[src/rtl/seg_display_driver.sv]
// Four-digit multiplexed 7-segment driver: shows a 16-bit value in hex or
// decimal (double-dabble), with optional leading-zero blanking.
module seg_display_driver #(
    parameter int unsigned SCAN_DIV = 100000,
    parameter bit          LZ_BLANK = 1'b1
) (
    input  logic        clk,
    input  logic        rst_n,
    input  logic [15:0] result,
    input  logic        mode,
    output logic [7:0]  seg,
    output logic [3:0]  an,
    output logic        busy
);

    localparam int unsigned CW = (SCAN_DIV > 2) ? $clog2(SCAN_DIV) : 1;

    typedef enum logic [1:0] {
        IDLE,
        LOAD,
        SHIFT,
        COMMIT
    } state_t;

    state_t      r_state;
    state_t      w_next;

    logic [16:0] r_stored;
    logic [15:0] r_bcd;
    logic [15:0] r_bin;
    logic [3:0]  r_iter;
    logic [15:0] r_disp;
    logic        r_dash;
    logic [CW-1:0] r_scan_cnt;
    logic [1:0]  r_dig_idx;
    logic [7:0]  r_seg;
    logic [3:0]  r_an;

    logic [16:0] w_in;
    logic        w_diff;
    logic [15:0] w_adj;
    logic [31:0] w_shift;
    logic [15:0] w_upper;
    logic [3:0]  w_nib;
    logic        w_blank;
    logic [7:0]  w_seg_nxt;
    logic [3:0]  w_an_nxt;

    function automatic logic [6:0] f_hex7(input logic [3:0] n);
        case (n)
            4'h0:    return 7'b1000000;
            4'h1:    return 7'b1111001;
            4'h2:    return 7'b0100100;
            4'h3:    return 7'b0110000;
            4'h4:    return 7'b0011001;
            4'h5:    return 7'b0010010;
            4'h6:    return 7'b0000010;
            4'h7:    return 7'b1111000;
            4'h8:    return 7'b0000000;
            4'h9:    return 7'b0010000;
            4'hA:    return 7'b0001000;
            4'hB:    return 7'b0000011;
            4'hC:    return 7'b1000110;
            4'hD:    return 7'b0100001;
            4'hE:    return 7'b0000110;
            default: return 7'b0001110;
        endcase
    endfunction

    always_comb begin
        w_in   = {mode, result};
        w_diff = (w_in != r_stored);
        for (int unsigned k = 0; k < 4; k++) begin
            w_adj[4*k +: 4] = (r_bcd[4*k +: 4] >= 4'd5) ? r_bcd[4*k +: 4] + 4'd3
                                                         : r_bcd[4*k +: 4];
        end
        w_shift = {w_adj, r_bin} << 1;
    end

    always_comb begin
        w_next = r_state;
        busy   = (r_state != IDLE);
        case (r_state)
            IDLE:    if (w_diff) w_next = LOAD;
            LOAD:    w_next = SHIFT;
            SHIFT:   if (r_iter == 4'd15) w_next = COMMIT;
            COMMIT:  w_next = IDLE;
            default: w_next = IDLE;
        endcase
    end

    always_ff @(posedge clk or negedge rst_n) begin
        if (!rst_n) begin
            r_state <= IDLE;
        end else begin
            r_state <= w_next;
        end
    end

    // Hex mode still walks LOAD/SHIFT/COMMIT so update latency never depends on mode.
    always_ff @(posedge clk or negedge rst_n) begin
        if (!rst_n) begin
            r_stored <= '0;
            r_bcd    <= '0;
            r_bin    <= '0;
            r_iter   <= '0;
            r_disp   <= '0;
            r_dash   <= 1'b0;
        end else begin
            case (r_state)
                IDLE: begin
                    if (w_diff) r_stored <= w_in;
                end
                LOAD: begin
                    r_bcd  <= '0;
                    r_bin  <= r_stored[15:0];
                    r_iter <= '0;
                end
                SHIFT: begin
                    r_bcd  <= w_shift[31:16];
                    r_bin  <= w_shift[15:0];
                    r_iter <= r_iter + 4'd1;
                end
                COMMIT: begin
                    if (!r_stored[16]) begin
                        r_disp <= r_stored[15:0];
                        r_dash <= 1'b0;
                    end else if (r_stored[15:0] > 16'd9999) begin
                        r_disp <= '0;
                        r_dash <= 1'b1;
                    end else begin
                        r_disp <= r_bcd;
                        r_dash <= 1'b0;
                    end
                end
                default: ;
            endcase
        end
    end

    // A digit is a leading zero when it and every more significant digit are zero.
    always_comb begin
        w_upper   = r_disp >> {r_dig_idx, 2'b00};
        w_nib     = w_upper[3:0];
        w_blank   = LZ_BLANK && !r_dash && (r_dig_idx != 2'd0) && (w_upper == 16'd0);
        w_an_nxt  = ~(4'b0001 << r_dig_idx);
        if (r_dash) begin
            w_seg_nxt = 8'hBF;
        end else if (w_blank) begin
            w_seg_nxt = 8'hFF;
        end else begin
            w_seg_nxt = {1'b1, f_hex7(w_nib)};
        end
    end

    always_ff @(posedge clk or negedge rst_n) begin
        if (!rst_n) begin
            r_scan_cnt <= '0;
            r_dig_idx  <= '0;
            r_seg      <= 8'hFF;
            r_an       <= 4'hF;
        end else begin
            if (r_scan_cnt == CW'(SCAN_DIV - 1)) begin
                r_scan_cnt <= '0;
                r_dig_idx  <= r_dig_idx + 2'd1;
            end else begin
                r_scan_cnt <= r_scan_cnt + 1'b1;
            end
            r_seg <= w_seg_nxt;
            r_an  <= w_an_nxt;
        end
    end

    assign seg = r_seg;
    assign an  = r_an;

endmodule

[config.mk]
export PLATFORM = asap7
export DESIGN_NAME = seg_display_driver
export DESIGN_NICKNAME = d
export VERILOG_FILES = /design/src/rtl/seg_display_driver.sv
export SDC_FILE = /design/constraint.sdc
export NUM_CORES = 1
export LEC_CHECK = 0
export ABC_AREA = 1
export BUFFER_PORTS_ARGS = -buffer_cell BUFx2_ASAP7_75t_R
export CAP_MARGIN = 40
export CORE_MARGIN = 1
export CORE_UTILIZATION = 25
export CORNER = WC
export CTS_CLUSTER_SIZE = 25
export DETAILED_ROUTE_END_ITERATION = 6
export GPL_TIMING_DRIVEN = 1
export SYNTH_ARGS = -nofsm -noshare
export SYNTH_HDL_FRONTEND = slang
export SYNTH_SLANG_ARGS = --single-unit
[constraint.sdc]
# times in ps, capacitances in fF
create_clock -name clk -period 1347 [get_ports clk]
set_input_delay 67.35 -clock clk [delete_from_list [all_inputs] [get_ports clk]]
set_output_delay 67.35 -clock clk [all_outputs]
set_load 2 [all_outputs]
==> run_results.csv, run 1 <==
group,metric,value,unit
status,outcome,"finished, final reports clean",
global_routing,grt_pass1_vias,5252,
power_and_ir_drop,clkPwrFrac,11.7,%
timing,slew_violations,0,
worst_setup_path,required,1426,ps
timing,slew-limit-headroom,31.58,%
worst_setup_path,critPathArrivalTime,716,ps
synthesis,ys_types,36,
floorplan,die_y,21.13,µm
finish,nFillCells,1655,
place,io_buffers,30,
power_and_ir_drop,p_per_area,3300,mW/mm²
power_and_ir_drop,combinationalPowerShare,52.2,%
route,vias,5768,
route,routed_via_density,6.195,
floorplan,die_x,21.13,µm
global_routing,grt_max_degree,72,
global_routing,grt_overflow_total,0,
finish,mostFrequentLayoutCells,"103 x TIEHIx1, 102 x DFFASRHQNx1, 96 x INVx1",
finish,diodes,0,
clocking,root_buffer,"BUFx4",
clocking,numCtsBuffers,9,
route,wl_per_cell,1.684,µm
finish,final_layout_size_suffix_gt1_share,22.63,%
clocking,hold_buffers,18,
power_and_ir_drop,p_switching,0.1529,mW
power_and_ir_drop,total_leakage_power,910.8,nW
global_routing,grt_usage,4.434,%
clocking,htreeDepth,3,
finish,layout_commonest_cell,"TIEHIx1",
power_and_ir_drop,internal_power,0.1872,mW
synthesis,synth_cells,650,
synthesis,seq_area_frac_synth,42.26,%
timing,finalCritPeriodShare,47.25,%
timing,rsz0062_at_grt,"no",
floorplan,ios,32,
floorplan,rows,70,
worst_setup_path,crit_fanout,25,
worst_setup_path,start_kind,"flop",
route,drt_iter0_markers,174,
clocking,ctsResizeCount,0,
route,wl,1568,µm
place,dp_hpwl,1166,µm
run,cap_violations,0,
timing,setup_viol,0,
timing,max_freq,1571,MHz
global_routing,grt_pass1_wl,2599,µm
finish,area_growth,12.96,%
timing,finClkSkew,9.059,ps
place,post_dp_cell_area,99.86,µm²
route,drt.antenna.violating_nets,0,
clocking,clock_path_buffers,2,
power_and_ir_drop,finalPower,0.3411,mW
power_and_ir_drop,ir_drop,0.8414,mV
timing,setup-tns-final,0,ps
floorplan,coreArea,360.3,µm²
synthesis,avgSynthCellArea,0.1408,µm²
worst_setup_path,endpoint_kind,"flop",
synthesis,ys_warn_count,1,
power_and_ir_drop,swShare,44.83,%
timing,finalCriticalPeriod,636.5,ps
route,firstDrtPassIters,3,
worst_setup_path,criticalPathCategory,"reg2reg",
clocking,clock-sinks,102,
timing,tightest_slew,218.9,ps
clocking,clk_latency,103,ps
power_and_ir_drop,p_seq_share,36.1,%
hold_path,hp-class,"in2async",
clocking,clk_pin_slew,47,ps
timing,hold_violations,0,
finish,finalNetCount,805,
synthesis,syn-cell-area,91.49,µm²
place,gp_congestion,0.5276,
clocking,cts_setup_buffers,0,
finish,fin_area,103.3,µm²
clocking,cts_tree,"done",
synthesis,ys_ff_latch,102,
floorplan,start_util,25.39,%
floorplan,die_area,446.5,µm²
route,drcViolationCount,0,
==> path summary, 6_finish.rpt <==
check / from / endpoint / slack (ps) / cells past startpoint
worst min register to register: r_scan_cnt[0] / r_scan_cnt[0] / 84 / 0
worst min-delay path: rst_n / r_scan_cnt[16] / 5 / 2
max in group asynchronous: rst_n / r_bin[3] / 1141 / 3
min in group clk: result[1] / r_stored[1] / 16 / 4
worst max register to register: r_state[1] / r_iter[2] / 711 / 6
worst max-delay path: r_state[1] / r_iter[2] / 711 / 6
==> Yosys cell counts <==
cell type / n / area share, %
AO221x1: 15 / 2.4
OR4x1: 1 / 0.11
AOI22x1: 1 / 0.16
XOR2x1: 1 / 0.19
AO21x1: 22 / 2.1
BUFx12f: 2 / 0.57
BUFx4f: 2 / 0.25
AOI211x1: 3 / 0.57
AO22x1: 2 / 0.29
AND4x1: 4 / 0.45
NAND3x1: 11 / 1.9
INVx5: 2 / 0.22
NOR2x1: 75 / 7.2
AND2x2: 13 / 1.2
XOR2x2: 25 / 4.4
OA21x2: 33 / 3.7
NAND2x1: 66 / 6.3
NAND2x2: 6 / 0.96
BUFx2: 28 / 2.2
AND3x1: 26 / 2.5
INVx2: 3 / 0.19
INVx1: 96 / 4.6
AND2x4: 1 / 0.16
OR2x2: 1 / 0.096
NOR2x2: 21 / 3.3
AO32x1: 8 / 1.0
NOR3x1: 1 / 0.18
DFFASRHQNx1: 102 / 42
INVx3: 1 / 0.080
TIEHIx1: 1 / 0.048
XNOR2x1: 4 / 0.76
AOI21x1: 44 / 5.6
BUFx6f: 2 / 0.32
OR3x1: 4 / 0.38
OAI22x1: 10 / 1.6
OAI21x1: 13 / 1.7
==> routing by layer <==
layer / share of wire (%) / GRT usage, % / vias up / wire length [µm]
M1: - / - / 2244 / -
M2: 46 / 11.23 / 3305 / 714
M3: 47 / 8.095 / 193 / 734
M4: 5.7 / 1.351 / 26 / 90
M5: 1.7 / 1.102 / 0 / 27
M6: 0 / 0 / 0 / 0
M7: 0 / 0 / - / 0
==> flip-flops by register name, indices dropped and copies added, names as in the netlist <==
register / cells
seg: 7
r_dig_idx: 2
r_scan_cnt: 17
r_iter: 4
r_bcd: 16
an: 4
r_state: 2
r_bin: 16
r_stored: 17
r_dash: 1
r_disp: 16
==> through the flow <==
| step | util, % | instances | worst slack, ps | hold WS, ps |
|---|---|---|---|---|
| final | 28.68 | 931 | 710.5 | 4.709 |
| after global routing | 28.68 | 931 | 685.7 | 1.376 |
| after CTS | 28.68 | 931 | 716.3 | 1.303 |
| after detailed placement | 27.72 | 897 | 716.7 | 83.46 |
| after global placement | 27.72 | 897 | 725.3 | 82.09 |
| after floorplan | - | 752 | 905.7 | 24.51 |
==> power by group through the flow <==
stage | logic (mW) | registers, mW | clock network [mW]
after floorplan | 0.166 | 0.119 | 0
after detailed placement | 0.178 | 0.125 | 0
after global routing | 0.189 | 0.125 | 0.0429
after CTS | 0.179 | 0.123 | 0.0411
final | 0.178 | 0.123 | 0.0400
after global placement | 0.177 | 0.125 | 0
==> worst max-delay path, stage by stage (launching register included) <==
cell,delay (ps)
DFFASRHQNx1,150
INVx1,121
NOR2x1,132
NOR2x1,38
BUFx2,84
AO22x1,50
OA21x2,32
==> kinds of logic (layout without fill, tap and decap cells) <==
kind of cell	count (synthesis)	count (layout)	synth area share, %
simple gates	230	230	24.81
compound gates	151	151	19.08
flops	102	102	42.26
buf+inv	136	175	8.462
other cells	1	103	0.04781
xor+xnor	30	30	5.339
==> final cells by class <==
| type | instances | area [µm²] | area share, % |
|---|---|---|---|
| multi-input combinational | 411 | 45.04 | 43.58 |
| clock buffer | 10 | 1.094 | 1.058 |
| sequential | 102 | 38.67 | 37.42 |
| tie | 103 | 4.505 | 4.359 |
| tap | 140 | 4.082 | 3.950 |
| inverter | 102 | 4.651 | 4.501 |
| timing repair buffer | 57 | 4.228 | 4.091 |
| clock inverter | 6 | 1.079 | 1.044 |
Note: power is estimated with default switching activity, not from simulation.
==> run 2: changes to the inputs <==
Settings changed: ABC_AREA 1 to 0.
Clock period 1347 ps to 630 ps, I/O delays scaled along.
==> run 2 against run 1 <==
Against the previous run:
- hold slack gained 2.2 ps
- largest cell class unchanged
- highest routed layer unchanged
- routed wire length rose by 3.1%
- via count shrank 0.73%
- setup slack worse by 650 ps
- utilization rose by 0.85 points
- first-iteration DRC count is 20% higher
- register-to-register slack got worse by 650 ps
==> run_results.csv, run 2 <==
group,metric,value,unit
status,outcome,"finished, final reports clean",
worst_setup_path,r2r_start,"r_scan_cnt[0]",
floorplan,rows,67,
timing,finalCriticalPeriod,571.1,ps
worst_setup_path,crit_slowest_cell,"DFFASRHQNx1",
synthesis,synth-adder-area-share,0.1564,%
synthesis,yosysTopAreaCell,"DFFASRHQNx1",
route,drcViolationCount,0,
power_and_ir_drop,total_leakage_power,892.4,nW
place,io_buffers,30,
worst_setup_path,startpoint,"r_scan_cnt[0]",
floorplan,die_y,20.32,µm
place,gp_congestion,0.5384,
route,firstDrtPassIters,6,
synthesis,synth_cells,572,
finish,largestRegisters,"r_scan_cnt: 17 flops, r_stored: 17 flops",
clocking,clk_latency,100,ps
finish,area_growth,16.23,%
run,cap_violations,0,
synthesis,synth_xor_area_share,4.397,%
synthesis,synth-compound-area-share,26.45,%
finish,multiInputGateArea,39.93,µm²
synthesis,syn-cell-area,83.89,µm²
synthesis,ys_types,29,
global_routing,grt_max_degree,47,
power_and_ir_drop,p_per_area,7746,mW/mm²
synthesis,synth_common_cells,"102 x DFFASRHQNx1, 53 x OA21x2, 47 x INVx1, 46 x NAND2x1",
synthesis,synthSimpleGateAreaFrac,16.58,%
clocking,cts_tree,"done",
finish,final-seq-area,38.67,µm²
floorplan,coreArea,330.2,µm²
timing,finClkSkew,8.530,ps
clocking,clk_pin_slew,47,ps
synthesis,synthTopCellsByArea,"DFFASRHQNx1 46%, OA21x2 6.4%, OA211x2 6.1%",
timing,hold_violations,0,
timing,max_freq,1751,MHz
route,drt.antenna.violating_nets,0,
power_and_ir_drop,ir_drop,2.196,mV
worst_setup_path,r2r.worst_path.cells,6,
timing,rsz0062_at_grt,"no",
worst_setup_path,regToRegEndpoint,"r_scan_cnt[16]",
global_routing,grt_pass1_vias,5306,
finish,layout_commonest_cell,"TIEHIx1",
route,routed_via_density,6.643,
place,dp_hpwl,1115,µm
worst_setup_path,criticalPathCategory,"reg2reg",
floorplan,start_util,25.41,%
clocking,clock-sinks,102,
finish,nFillCells,1471,
worst_setup_path,crit_path_cell_trace,"OR5x1 > OR5x1 > OR3x1 > OR4x1 > OAI21x1 > AND3x2",
global_routing,grt_pass1_wl,2619,µm
synthesis,synth_comb_area_leader,"compound AO/OA/AOI/OAI gates",
route,drt_iter0_markers,208,
synthesis,ys_warn_count,1,
hold_path,hp-class,"in2async",
timing,setup_viol,0,
clocking,root_buffer,"BUFx4",
power_and_ir_drop,finalPower,0.7553,mW
worst_setup_path,endpoint_kind,"flop",
route,wl,1616,µm
synthesis,avgSynthCellArea,0.1467,µm²
worst_setup_path,start_kind,"flop",
floorplan,die_x,20.32,µm
worst_setup_path,cp_common_cell,"OR5x1",
route,wl_per_cell,1.875,µm
worst_setup_path,endpoint,"r_scan_cnt[16]",
worst_setup_path,regToRegSetupSlack,59,ps
timing,setup-tns-final,0,ps
clocking,numCtsBuffers,9,
floorplan,ios,32,
synthesis,ys.flop_type,"DFFASRHQNx1",
timing,slew-limit-headroom,28.80,%
floorplan,die_area,412.8,µm²
route,vias,5726,
synthesis,ys_ff_latch,102,
finish,finalNetCount,742,
finish,mostFrequentLayoutCells,"103 x TIEHIx1, 102 x DFFASRHQNx1, 76 x BUFx2",
clocking,htreeDepth,3,
global_routing,grt_usage,4.850,%
clocking,clock_path_buffers,2,
synthesis,synth.most_common_cell,"DFFASRHQNx1",
timing,tightest_slew,227.8,ps
finish,final_layout_size_suffix_gt1_share,35.58,%
global_routing,grt_overflow_total,0,
finish,diodes,0,
worst_setup_path,crit_fanout,5,
timing,slew_violations,0,
synthesis,synth_top_cell_area_share,46.09,%
worst_setup_path,required,704,ps
synthesis,async_flop_share,100.0,%
timing,finalCritPeriodShare,90.65,%
worst_setup_path,critPathArrivalTime,645,ps
synthesis,seq_area_frac_synth,46.09,%
worst_setup_path,critPathMaxStageDelay,123,ps
## run 2: layout make-up
class                   instances  area share, %
clock buffers                  10          1.121
clock inverters                 6          1.106
inverters                      47          2.123
multi-input cells             378          40.95
flip-flops and latches        102          39.65
well taps                     134          4.007
tie cells                     103          4.620
repair buffers                 82          6.414
## run 2: what timing repair did
| action | in CTS | in global routing |
|---|---|---|
| setup endpoints to repair | 0 | 0 |
| hold endpoints to repair | 62 | 0 |
| setup buffers | 0 | 0 |
| hold buffers | 38 | 0 |
## run 2: worst min-delay path by stage
stage | start | endpoint | slack (ps) | cells after the start
2_1_floorplan | rst_n | an[0] | -11 | 0
3_3_place_gp | mode | r_stored[16] | 76 | 2
3_5_place_dp | result[6] | r_stored[6] | 76 | 2
4_1_cts | rst_n | r_stored[8] | 5 | 4
5_1_grt | rst_n | r_stored[8] | 3 | 4
6_report | rst_n | r_stored[8] | 7 | 4
## run 2: cell families (layout without fill, tap and decap cells)
kind of cell / Yosys count / in the layout
AO/OA/AOI/OAI: 200 / 200
AND/OR/NAND/NOR: 154 / 154
flip-flops: 102 / 102
buffers and inverters: 91 / 145
XOR/XNOR: 23 / 23
adder cells (fa/ha/maj): 1 / 1
other: 1 / 103
## run 2: where the power goes
part	internal (mW)	switching (mW)
combinational	0.200	0.179
clock	0.0301	0.0554
sequential	0.221	0.0688
total	0.451	0.304
## run 2: per-stage QoR
| stage | area [µm²] | hold slack, ps | setup slack [ps] | util, % | cells |
|---|---|---|---|---|---|
| after global routing | 97.51 | 2.979 | 49.19 | 29.53 | 862 |
| after global placement | 92.50 | 75.83 | 65.23 | 28.01 | 808 |
| after detailed placement | 92.50 | 76.12 | 61.45 | 28.01 | 808 |
| after CTS | 97.51 | 4.925 | 59.35 | 29.53 | 862 |
| after floorplan | 88.35 | -11.34 | 81.25 | - | 674 |
| final | 97.51 | 6.937 | 58.90 | 29.53 | 862 |
## run 2: worst max-delay path, delay by kind of cell, from the launching register on
kind	cells	cell delay, ps
compound gates	1	23
flops	1	123
simple gates	5	400
## run 2: routing by layer
layer | part of all wire (%) | wire [µm] | vias up | track usage [%]
M1 | - | - | 2201 | -
M5 | 1.8 | 29 | 0 | 1.011
M3 | 50 | 801 | 220 | 9.735
M7 | 0 | 0 | - | 0
M6 | 0 | 0 | 0 | 0
M4 | 7.1 | 115 | 33 | 1.149
M2 | 41 | 670 | 3272 | 11.69
==> run 3: changes to the inputs <==
Settings changed: ABC_CLOCK_PERIOD_IN_PS set to 630, REMOVE_ABC_BUFFERS set to 1.
==> run 3 against run 2 <==
Against the previous run:
- via count increased by 1.1%
- highest routed layer unchanged
- sequential power about the same
- clock power increased by 7.3%
- critical path depth unchanged
==> run_results.csv, run 3 (same netlist as run 2, synthesis figures left out) <==
group,metric,value,unit
floorplan,ios,32,
power_and_ir_drop,p_per_area,7827,mW/mm²
clocking,numCtsBuffers,9,
place,post_dp_cell_area,92.31,µm²
route,dr_wl_m3,720,µm
route,drt_iter0_markers,166,
finish,diodes,0,
worst_setup_path,startpoint,"r_scan_cnt[0]",
clocking,clock-sinks,102,
place,gp_congestion,0.5385,
worst_setup_path,endpoint,"r_scan_cnt[16]",
route,vias,5791,
worst_setup_path,r2r_start,"r_scan_cnt[0]",
worst_setup_path,endpoint_kind,"flop",
hold_path,hp-class,"in2async",
finish,area_growth,15.42,%
worst_setup_path,crit_fanout,5,
route,firstDrtPassIters,4,
timing,slew_violations,0,
finish,final_layout_size_suffix_gt1_share,35.22,%
route,routed_via_density,6.749,
timing,finalCritPeriodShare,91.14,%
route,wl_m4,125,µm
timing,finClkSkew,8.029,ps
finish,finalNetCount,738,
worst_setup_path,critical_path_depth,6,
route,wl_m2,684,µm
power_and_ir_drop,ir_drop,2.300,mV
worst_setup_path,r2r.worst_path.cells,6,
clocking,cts_tree,"done",
finish,mostFrequentLayoutCells,"103 x TIEHIx1, 102 x DFFASRHQNx1, 75 x BUFx2",
global_routing,grt_usage,4.711,%
clocking,ctsResizeCount,0,
finish,largestRegisters,"r_scan_cnt: 17 flops, r_stored: 17 flops",
timing,tightest_slew,254.6,ps
worst_setup_path,critPathArrivalTime,646,ps
worst_setup_path,crit_path_cell_trace,"OR5x1 > OR5x1 > OR3x1 > OR4x1 > OAI21x1 > AND3x2",
clocking,clk_latency,99,ps
timing,setup_viol,0,
global_routing,grt_pass1_wl,2548,µm
global_routing,grt_max_degree,68,
clocking,clock_path_buffers,2,
worst_setup_path,crit_slowest_cell,"DFFASRHQNx1",
route,wl_per_cell,1.804,µm
global_routing,grt_pass1_vias,5153,
worst_setup_path,regToRegSetupSlack,56,ps
clocking,root_buffer,"BUFx4",
clocking,clk_pin_slew,45,ps
route,drcViolationCount,0,
floorplan,coreArea,330.2,µm²
global_routing,grt_overflow_total,0,
finish,layout_commonest_cell,"TIEHIx1",
timing,max_freq,1742,MHz
worst_setup_path,critPathMaxStageDelay,123,ps
status,outcome,"finished, final reports clean",
floorplan,die_x,20.32,µm
route,wl,1548,µm
floorplan,die_area,412.8,µm²
route,drt.antenna.violating_nets,0,
worst_setup_path,critPathTopFamily,"simple AND/OR/NAND/NOR gates",
place,io_buffers,30,
run,cap_violations,0,
timing,hold_violations,0,
floorplan,rows,67,
worst_setup_path,required,702,ps
worst_setup_path,cp_num_buf_inv,0,
timing,slew-limit-headroom,20.44,%
finish,fin_area,96.83,µm²
power_and_ir_drop,total_leakage_power,890.0,nW
finish,post-route-util,29.33,%
timing,rsz0062_at_grt,"no",
place,dp_hpwl,1080,µm
worst_setup_path,cp_common_cell,"OR5x1",
floorplan,start_util,25.41,%
timing,finalCriticalPeriod,574.2,ps
floorplan,die_y,20.32,µm
worst_setup_path,start_kind,"flop",
worst_setup_path,criticalPathCategory,"reg2reg",
worst_setup_path,regToRegEndpoint,"r_scan_cnt[16]",
clocking,htreeDepth,3,
## run 3: changes by cell type in the layout (fill, tap and decap cells not counted), sizes merged
cell,previous run,this run
BUF,92,91
INV,51,50
CKINVDC,2,0
## run 3: worst reg2reg max path, stage delays in order (launching register included)
cell and delay [ps]:
DFFASRHQNx1 123, OR5x1 99, OR5x1 104, OR3x1 72
OR4x1 81, OAI21x1 23, AND3x2 44
## run 3: worst min path at each step
stage,from,endpoint,slack (ps),cells past startpoint
after global routing,rst_n,r_disp[15],6,2
after detailed placement,result[2],r_stored[2],76,2
after floorplan,rst_n,an[0],-11,0
after CTS,rst_n,r_bcd[15],6,2
after global placement,result[15],r_stored[15],76,2
final,rst_n,r_dash,6,2
## run 3: what timing repair did
item	CTS	global route
setup buffers	0	0
hold buffers	35	0
endpoints found under the hold margin	72	0
## run 3: power breakdown
part	total, mW	internal [mW]	switching [mW]
clock	0.0916	0.0419	0.0497
sequential	0.289	0.221	0.0669
combinational	0.378	0.198	0.179
total	0.758	0.461	0.296
## run 3: layout make-up
| type | count | area (µm²) |
|---|---|---|
| Inverter | 47 | 2.070 |
| Clock buffer | 13 | 1.706 |
| Clock inverter | 3 | 0.2624 |
| Fill cell | 1480 | 233.4 |
| Multi-Input combinational cell | 378 | 39.93 |
| Timing Repair Buffer | 78 | 5.774 |
| Sequential cell | 102 | 38.67 |
| Tap cell | 134 | 3.907 |
| Tie cell | 103 | 4.505 |
## run 3: metrics by stage
| step | worst slack (ps) | power (mW) | cells | setup TNS (ps) | hold WS (ps) |
|---|---|---|---|---|---|
| finish | 55.82 | 0.7579 | 858 | 0 | 5.715 |
| global route | 38.69 | 0.7918 | 858 | 0 | 5.587 |
| CTS | 52.58 | 0.7610 | 858 | 0 | 6.472 |
| detailed placement | 60.33 | 0.6680 | 807 | 0 | 75.71 |
| global placement | 66.10 | 0.6647 | 807 | 0 | 75.56 |
| floorplan | -185.3 | 0.6052 | 630 | -5267 | -11.34 |
## run 3: metal layers
metal | up-vias | global-route usage (%) | share of wire, %
M7 | - | 0 | 0
M6 | 0 | 0 | 0
M5 | 0 | 0.9115 | 1.2
M4 | 16 | 1.557 | 8.1
M3 | 254 | 8.505 | 47
M2 | 3328 | 12.15 | 44
M1 | 2193 | - | -
